[src/rtl/reaction_timer_if.sv]
// Purpose: button inputs and display/LED outputs of the reaction-time game controller.
// Latency: none, wires only.
// Backpressure: none; buttons are single-cycle debounced pulses, outputs are levels.
// Ports: buttonStart/buttonHit/buttonBest (to controller); ledGreen, ledRed, displayScore,
//        displayMode, newBest, busy (from controller).
interface reaction_timer_if #(
  parameter int SCORE_WIDTH = 13
);
  logic                   buttonStart;
  logic                   buttonHit;
  logic                   buttonBest;
  logic                   ledGreen;
  logic                   ledRed;
  logic [SCORE_WIDTH-1:0] displayScore;
  logic [1:0]             displayMode;
  logic                   newBest;
  logic                   busy;

  // master: button source and display consumer; slave: the controller
  modport master (
    output buttonStart, buttonHit, buttonBest,
    input  ledGreen, ledRed, displayScore, displayMode, newBest, busy
  );
  modport slave (
    input  buttonStart, buttonHit, buttonBest,
    output ledGreen, ledRed, displayScore, displayMode, newBest, busy
  );
endinterface

[src/rtl/reaction_timer_ctrl.sv]
// Purpose: reaction-time game flow (idle/armed/go/show/foul), random go delay, tick-based score, best score.
// Latency: every output is registered and changes one clock after the triggering pulse or tick.
// Backpressure: none; button pulses are acted on in the cycle they arrive or ignored.
// Ports: clk, resetN (synchronous, active low); bus = reaction_timer_if.slave
//        (button pulses in; LEDs, display value/mode, newBest, busy out).
module reaction_timer_ctrl #(
  parameter int SCORE_WIDTH = 13,
  parameter int TICK_CYCLES = 50000,
  parameter int DELAY_MIN   = 1000,
  parameter int DELAY_MASK  = 2047,
  parameter int MAX_SCORE   = 8191
) (
  input logic            clk,
  input logic            resetN,
  reaction_timer_if.slave bus
);
  localparam int PRE_W    = $clog2(TICK_CYCLES);
  localparam int DLY_SPAN = DELAY_MIN + DELAY_MASK + 1;
  localparam int DLY_W    = (DLY_SPAN > 2) ? $clog2(DLY_SPAN) : 1;
  localparam logic [SCORE_WIDTH-1:0] BEST_NONE  = '1;
  localparam logic [SCORE_WIDTH-1:0] SCORE_MAX  = SCORE_WIDTH'(MAX_SCORE);
  localparam logic [SCORE_WIDTH-1:0] SCORE_LAST = SCORE_WIDTH'(MAX_SCORE - 1);

  typedef enum logic [2:0] {IDLE, ARMED, GO, SHOW, FOUL} state_t;

  state_t                 state, nextState;
  logic [15:0]            lfsr;
  logic [PRE_W-1:0]       preCnt;
  logic [DLY_W-1:0]       delayCnt, delayLoad;
  logic [SCORE_WIDTH-1:0] scoreCnt, scoreLatched, best;
  logic                   showBest, newBestFlag;
  logic                   tick, enterArmed, enterGo, takeBest;
  logic [SCORE_WIDTH-1:0] nextLatched, nextDispScore;
  logic                   nextShowBest, nextNewBest;
  logic [1:0]             nextDispMode;

  assign tick       = (preCnt == PRE_W'(TICK_CYCLES - 1));
  assign delayLoad  = DLY_W'(DELAY_MIN) + DLY_W'(lfsr & 16'(DELAY_MASK));
  // Prescaler restarts on these so the first tick lands exactly TICK_CYCLES after entry.
  assign enterArmed = (nextState == ARMED) && (state != ARMED);
  assign enterGo    = (nextState == GO) && (state != GO);

  always_comb begin
    nextState    = state;
    nextLatched  = scoreLatched;
    nextShowBest = showBest;
    nextNewBest  = newBestFlag;
    takeBest     = 1'b0;
    case (state)
      IDLE: if (bus.buttonStart) nextState = ARMED;
      ARMED: begin
        // A hit beats the final delay tick in the same cycle.
        if (bus.buttonHit)
          nextState = FOUL;
        else if (delayCnt == '0 || (tick && delayCnt == DLY_W'(1)))
          nextState = GO;
      end
      GO: begin
        // Timeout takes priority, so a simultaneous hit still latches MAX_SCORE and never sets a best.
        if (tick && scoreCnt == SCORE_LAST) begin
          nextState    = SHOW;
          nextLatched  = SCORE_MAX;
          nextShowBest = 1'b0;
          nextNewBest  = 1'b0;
        end else if (bus.buttonHit) begin
          nextState    = SHOW;
          nextLatched  = scoreCnt;
          nextShowBest = 1'b0;
          takeBest     = (scoreCnt < best);
          nextNewBest  = takeBest;
        end
      end
      SHOW: begin
        if (bus.buttonStart) begin
          nextState   = ARMED;
          nextNewBest = 1'b0;
        end else if (bus.buttonBest) begin
          nextShowBest = !showBest;
        end
      end
      FOUL: if (bus.buttonStart) nextState = ARMED;
      default: nextState = IDLE;
    endcase

    nextDispMode  = 2'b00;
    nextDispScore = '0;
    case (nextState)
      SHOW: begin
        if (!nextShowBest) begin
          nextDispMode  = 2'b01;
          nextDispScore = nextLatched;
        end else if (best != BEST_NONE) begin
          // best cannot change while in SHOW, so reading the register here is safe
          nextDispMode  = 2'b10;
          nextDispScore = best;
        end
      end
      FOUL:    nextDispMode = 2'b11;
      default: ;
    endcase
  end

  always_ff @(posedge clk) begin
    if (!resetN) begin
      state            <= IDLE;
      lfsr             <= 16'hACE1;
      preCnt           <= '0;
      delayCnt         <= '0;
      scoreCnt         <= '0;
      scoreLatched     <= '0;
      best             <= BEST_NONE;
      showBest         <= 1'b0;
      newBestFlag      <= 1'b0;
      bus.ledGreen     <= 1'b0;
      bus.ledRed       <= 1'b0;
      bus.busy         <= 1'b0;
      bus.newBest      <= 1'b0;
      bus.displayMode  <= 2'b00;
      bus.displayScore <= '0;
    end else begin
      state <= nextState;
      // Fibonacci taps 16,14,13,11
      lfsr  <= {lfsr[14:0], lfsr[15] ^ lfsr[13] ^ lfsr[12] ^ lfsr[10]};

      if (tick || enterArmed || enterGo) preCnt <= '0;
      else                               preCnt <= preCnt + PRE_W'(1);

      if (enterArmed)
        delayCnt <= delayLoad;
      else if (state == ARMED && tick && delayCnt != '0)
        delayCnt <= delayCnt - DLY_W'(1);

      if (enterGo)                   scoreCnt <= '0;
      else if (state == GO && tick)  scoreCnt <= scoreCnt + SCORE_WIDTH'(1);

      scoreLatched <= nextLatched;
      showBest     <= nextShowBest;
      newBestFlag  <= nextNewBest;
      if (takeBest) best <= scoreCnt;

      bus.ledGreen     <= (nextState == GO);
      bus.ledRed       <= (nextState == FOUL);
      bus.busy         <= (nextState == ARMED) || (nextState == GO);
      bus.newBest      <= (nextState == SHOW) && nextNewBest;
      bus.displayMode  <= nextDispMode;
      bus.displayScore <= nextDispScore;
    end
  end
endmodule
[src/flat_wrapper.sv]
// flat-port wrapper written by rule: the top's interface ports become plain ports
module reaction_timer_ctrl_flat 
#(
  parameter int SCORE_WIDTH = 13,
  parameter int TICK_CYCLES = 50000,
  parameter int DELAY_MIN   = 1000,
  parameter int DELAY_MASK  = 2047,
  parameter int MAX_SCORE   = 8191
)
  (clk, resetN, bus_buttonStart, bus_buttonHit, bus_buttonBest, bus_ledGreen, bus_ledRed, bus_displayScore, bus_displayMode, bus_newBest, bus_busy);
  reaction_timer_if #(.SCORE_WIDTH(SCORE_WIDTH)) bus_i ();
  input logic clk;
  input logic resetN;
  input wire logic [$bits(bus_i.buttonStart)-1:0] bus_buttonStart;
  input wire logic [$bits(bus_i.buttonHit)-1:0] bus_buttonHit;
  input wire logic [$bits(bus_i.buttonBest)-1:0] bus_buttonBest;
  output wire logic [$bits(bus_i.ledGreen)-1:0] bus_ledGreen;
  output wire logic [$bits(bus_i.ledRed)-1:0] bus_ledRed;
  output wire logic [$bits(bus_i.displayScore)-1:0] bus_displayScore;
  output wire logic [$bits(bus_i.displayMode)-1:0] bus_displayMode;
  output wire logic [$bits(bus_i.newBest)-1:0] bus_newBest;
  output wire logic [$bits(bus_i.busy)-1:0] bus_busy;
  assign bus_i.buttonStart = bus_buttonStart;
  assign bus_i.buttonHit = bus_buttonHit;
  assign bus_i.buttonBest = bus_buttonBest;
  assign bus_ledGreen = bus_i.ledGreen;
  assign bus_ledRed = bus_i.ledRed;
  assign bus_displayScore = bus_i.displayScore;
  assign bus_displayMode = bus_i.displayMode;
  assign bus_newBest = bus_i.newBest;
  assign bus_busy = bus_i.busy;
  reaction_timer_ctrl #(.SCORE_WIDTH(SCORE_WIDTH), .TICK_CYCLES(TICK_CYCLES), .DELAY_MIN(DELAY_MIN), .DELAY_MASK(DELAY_MASK), .MAX_SCORE(MAX_SCORE)) u_core (.clk(clk), .resetN(resetN), .bus(bus_i));
endmodule
[config.mk]
export PLATFORM = ihp-sg13g2
export DESIGN_NAME = reaction_timer_ctrl_flat
export DESIGN_NICKNAME = d
export VERILOG_FILES = /design/src/rtl/reaction_timer_if.sv /design/src/rtl/reaction_timer_ctrl.sv /design/src/flat_wrapper.sv
export SDC_FILE = /design/constraint.sdc
export NUM_CORES = 1
export LEC_CHECK = 0
export ABC_AREA = 1
export BUFFER_PORTS_ARGS = -buffer_cell sg13g2_buf_2
export CORE_MARGIN = 20
export CORE_UTILIZATION = 45
export CTS_CLUSTER_DIAMETER = 200
export CTS_CLUSTER_SIZE = 8
export DETAILED_ROUTE_END_ITERATION = 10
export PLACE_DENSITY = 0.74
export SYNTH_ARGS = -nofsm -noshare
export SYNTH_HDL_FRONTEND = slang
export SYNTH_SLANG_ARGS = --single-unit
[constraint.sdc]
create_clock -name clk -period 2.91 [get_ports clk]
set_input_delay 0.291 -clock clk [delete_from_list [all_inputs] [get_ports clk]]
set_output_delay 0.291 -clock clk [all_outputs]
set_load 0.005 [all_outputs]
==> results.md <==
Placed design:
- The half-perimeter wire length after placement is approximately 12000 µm.
- During placement, the flow inserted port buffers numbering 23.
- The routability congestion estimate from global placement is 0.458.
- The post-place instance area is 10600 µm².
- The cell count after placement is 752.

Worst setup path:
- The end of the worst register-to-register path is u_core.delayCnt[6].
- The critical path ends at u_core.delayCnt[6].
- For the worst flop-to-flop path, the logic depth is 14.
- Data on the critical path is required at its endpoint by 3.08 ns.
- In this run the worst path has a maximum fanout of 8.
- The timing startpoint of the critical path is u_core.scoreCnt[10].
- The worst register-to-register path has a setup slack of roughly 0.84 ns.
- The worst setup path is launched from a flop.
- The worst register-to-register path begins at u_core.scoreCnt[10].
- Data on the critical path arrives at its endpoint at 2.25 ns.
- The critical path is of the flop to flop type.
- The type of destination of the critical path is a flop.

CTS:
- The root cell of the clock tree is sg13g2_buf_8.
- TritonCTS created 17 clock buffers.
- In this run the post-CTS setup repair buffer count came out at 0.
- The clock reaches the later pin of the worst-skew pair after around 0.30 ns.
- Post-CTS repair changed the size of 0 cells.
- The number of clock sinks is approximately 110.
- The H-tree was split into 4 levels.
- Buffers inserted to repair hold after CTS numbered 0.
- After clock tree synthesis, the clock-pin slew on the worst setup and hold paths is 0.03 ns.
- The clock tree from TritonCTS is done.
- The worst-case clock buffer depth is 2.

Floorplan:
- The chip width is 187 µm.
- After floorplanning, the core was sized to cover 21000 µm².
- In this run the core area contains 38 standard-cell rows.
- The number of tap instances is 0.
- The y dimension of the die is around 190 µm.
- For this configuration, the core starts out at a cell density of 46.2%.
- The count of pins on the block boundary is 24.
- The overall die area is 35000 µm².

Global routing:
- The first-pass GRT wire length is 25400 µm.
- The pin count of the biggest net entering global routing is 17.
- For this run the aggregate overflow at the end of global routing stands at 0.
- In the global route stage, overall resource usage came out at 6.30%.
- The via count of the first global-routing pass came to 4170.
- The number of antenna violations at the first check in global routing was 0.

Run status:
- The checks that failed: max-fanout violations.
- The flow ran to the end, but the final reports show violations.

Detailed routing:
- For this run, design rule violations remaining after detail routing come to 0.
- Wires add up to 15900 µm.
- The detailed-route via count is roughly 4300.
- The number of iterations in the first detailed-routing pass is 4.
- The number of vias per cell is 5.60.
- The number of routed nets with antenna violations is 0.
- After the first detailed-routing iteration, the DRC count stood at 241.
- The routed wirelength normalized by instance count is 20.5 µm.

Power:
- The total power consumption of the routed design is about 3.4 mW.
- The worst-case IR drop observed on VDD is 0.00582 V.
- For this design the ratio of total power to cell area is 300 nW/µm².
- The static power due to leakage is 657 nW.

Timing:
- Setup repair after global routing left no endpoint under its margin.
- Counting I/O delays and the setup requirement, the final critical path takes 2.07 ns.
- Timing would allow up to approximately 0.48 GHz.
- The slew at the pin with the worst max-slew slack is 0.310 ns.
- The count of final max-slew check failures is 0.
- The hold violation count in the final report is 0.
- The max-fanout violation count is 1.
- The clock arrives with approximately 0.015 ns of skew.
- The worst slew margin relative to its limit is between 80% and 90%.
- For the final routed database, the setup TNS stands at 0 ns.
- The number of failing setup endpoints in the final timing report is 0.
- The final critical path takes up 71.2% of the cycle.

Finish:
- After routing the design area is 11400 µm².
- The filler-free cell count of the finished design is between 700 and 800.
- In the layout the commonest cells are sg13g2_dfrbpq_1 (106), sg13g2_tiehi (106), sg13g2_nand2_1 (88).
- The net total in the final layout is just under 800.
- The repair_antennas step left the layout with diodes totalling 0.
- The growth of design area from synthesis to finish is 17.2%.
- In the final layout, the share of cells above drive strength 1 is between 10 and 15%.

Synth:
- The gate count after technology mapping is between 600 and 700.
- The number of storage elements in the synthesis netlist is 106.
- For this run, the leading register cell type out of synthesis is sg13g2_dfrbpq_1.
- A synthesized cell averages 15.6 µm².
- The count of yosys warnings during synthesis is 1.
- In this run the cell area of the synthesized design comes to around 9700 µm².
- The share of the Yosys chip area taken by registers is 53.4%.
- The distinct cell type count of the synthesized netlist is 31.

Hold path:
- The startpoint of the lowest-slack hold path is u_core.lfsr[11].
- The tightest min-delay check is of the flop to flop type.

Job:
- Max-cap violations in this run came to 0.
## state kept, by name, summed over array words and instances, names as in the netlist
name / count
u_core.lfsr: 16
u_core.preCnt: 16
u_core.best: 13
u_core.bus.displayScore: 13
u_core.scoreCnt: 13
u_core.scoreLatched: 13
u_core.delayCnt: 12
u_core.state: 3
u_core.bus.displayMode: 2
u_core.bus.busy: 1
u_core.bus.ledGreen: 1
u_core.bus.newBest: 1
u_core.newBestFlag: 1
u_core.showBest: 1
## report_power, final
group          switching, mW  internal [mW]  total, mW
sequential            0.0212           1.99       2.01
combinational          0.105         0.0553      0.160
clock                  0.413          0.829       1.24
## logic make-up (layout without fill, tap and decap cells)
group / Yosys count / count (layout) / share of synthesized area, %
compound gates: 92 / 92 / 9.07
simple gates: 311 / 311 / 27.5
xor+xnor: 23 / 23 / 3.43
flops: 106 / 106 / 53.4
other cells: 1 / 106 / 0.0747
buf+inv: 92 / 137 / 6.52
## layout make-up
class                           instances  area, µm²
Clock buffer                           17        749
Sequential cell                       106       5190
Multi-Input combinational cell        426       3890
Inverter                               69        390
Tie cell                              106        769
Clock inverter                          6       32.7
Timing Repair Buffer                   45        368
Fill cell                            1173       9640
## worst min path at each step
stage | end | slack (ns) | cells after the start
detailed placement | u_core.lfsr[12] | 0.26 | 2
finish | u_core.lfsr[12] | 0.26 | 2
floorplan | u_core.lfsr[12] | 0.24 | 2
CTS | u_core.state[2] | 0.24 | 3
global route | u_core.state[2] | 0.26 | 3
global placement | u_core.lfsr[12] | 0.25 | 2
## through the flow
stage                     hold WS (ns)  utilization, %  worst slack (ns)
after floorplan                  0.241               -              1.49
after global routing             0.262            54.2             0.646
after detailed placement         0.258            50.4             0.897
final                            0.260            54.2             0.837
after global placement           0.252            50.4             0.970
after CTS                        0.243            54.2             0.839
## cells in the mapped netlist, types with 2 or more instances
| cell | count | share of area [%] |
|---|---|---|
| sg13g2_nand3_1 | 43 | 4.0 |
| sg13g2_a21o_1 | 3 | 0.39 |
| sg13g2_a21oi_1 | 45 | 4.2 |
| sg13g2_dfrbpq_1 | 106 | 53 |
| sg13g2_buf_8 | 3 | 0.73 |
| sg13g2_xor2_1 | 4 | 0.60 |
| sg13g2_nand2_1 | 88 | 6.6 |
| sg13g2_nor2_2 | 11 | 1.2 |
| sg13g2_nor2b_2 | 6 | 0.78 |
| sg13g2_nor4_2 | 2 | 0.45 |
| sg13g2_xnor2_1 | 19 | 2.8 |
| sg13g2_o21ai_1 | 26 | 2.4 |
| sg13g2_buf_4 | 3 | 0.45 |
| sg13g2_nand4_1 | 9 | 1.0 |
| sg13g2_nand2_2 | 18 | 2.0 |
| sg13g2_buf_2 | 3 | 0.28 |
| sg13g2_inv_2 | 8 | 0.60 |
| sg13g2_inv_1 | 61 | 3.4 |
| sg13g2_buf_1 | 14 | 1.0 |
| sg13g2_a22oi_1 | 17 | 1.9 |
| sg13g2_and2_1 | 6 | 0.56 |
| sg13g2_nor2_1 | 72 | 5.4 |
| sg13g2_nor3_1 | 29 | 2.7 |
| sg13g2_nand2b_1 | 10 | 0.93 |
| sg13g2_nor2b_1 | 9 | 0.84 |
| sg13g2_nor4_1 | 5 | 0.56 |
## critical path, cell delays in order (launching register included)
cell and delay [ns]:
sg13g2_dfrbpq_1 0.25, sg13g2_inv_1 0.10, sg13g2_nor4_2 0.13, sg13g2_nand4_1 0.19, sg13g2_nor3_2 0.15, sg13g2_nand2_2 0.16, sg13g2_nand2_2 0.11, sg13g2_inv_2 0.08
sg13g2_nand2_2 0.05, sg13g2_nand2_2 0.13, sg13g2_buf_1 0.19, sg13g2_nand2_2 0.08, sg13g2_buf_1 0.16, sg13g2_o21ai_1 0.08, sg13g2_a21oi_1 0.07
## layer usage
metal | wire (µm) | up-vias | global-route usage [%]
Metal5 | 0 | - | 0
Metal3 | 6250 | 126 | 8.63
Metal4 | 742 | 0 | 0.0910
Metal2 | 8930 | 1900 | 17.5
Metal1 | - | 2315 | -
No activity file was read; power rests on OpenSTA's default activity.
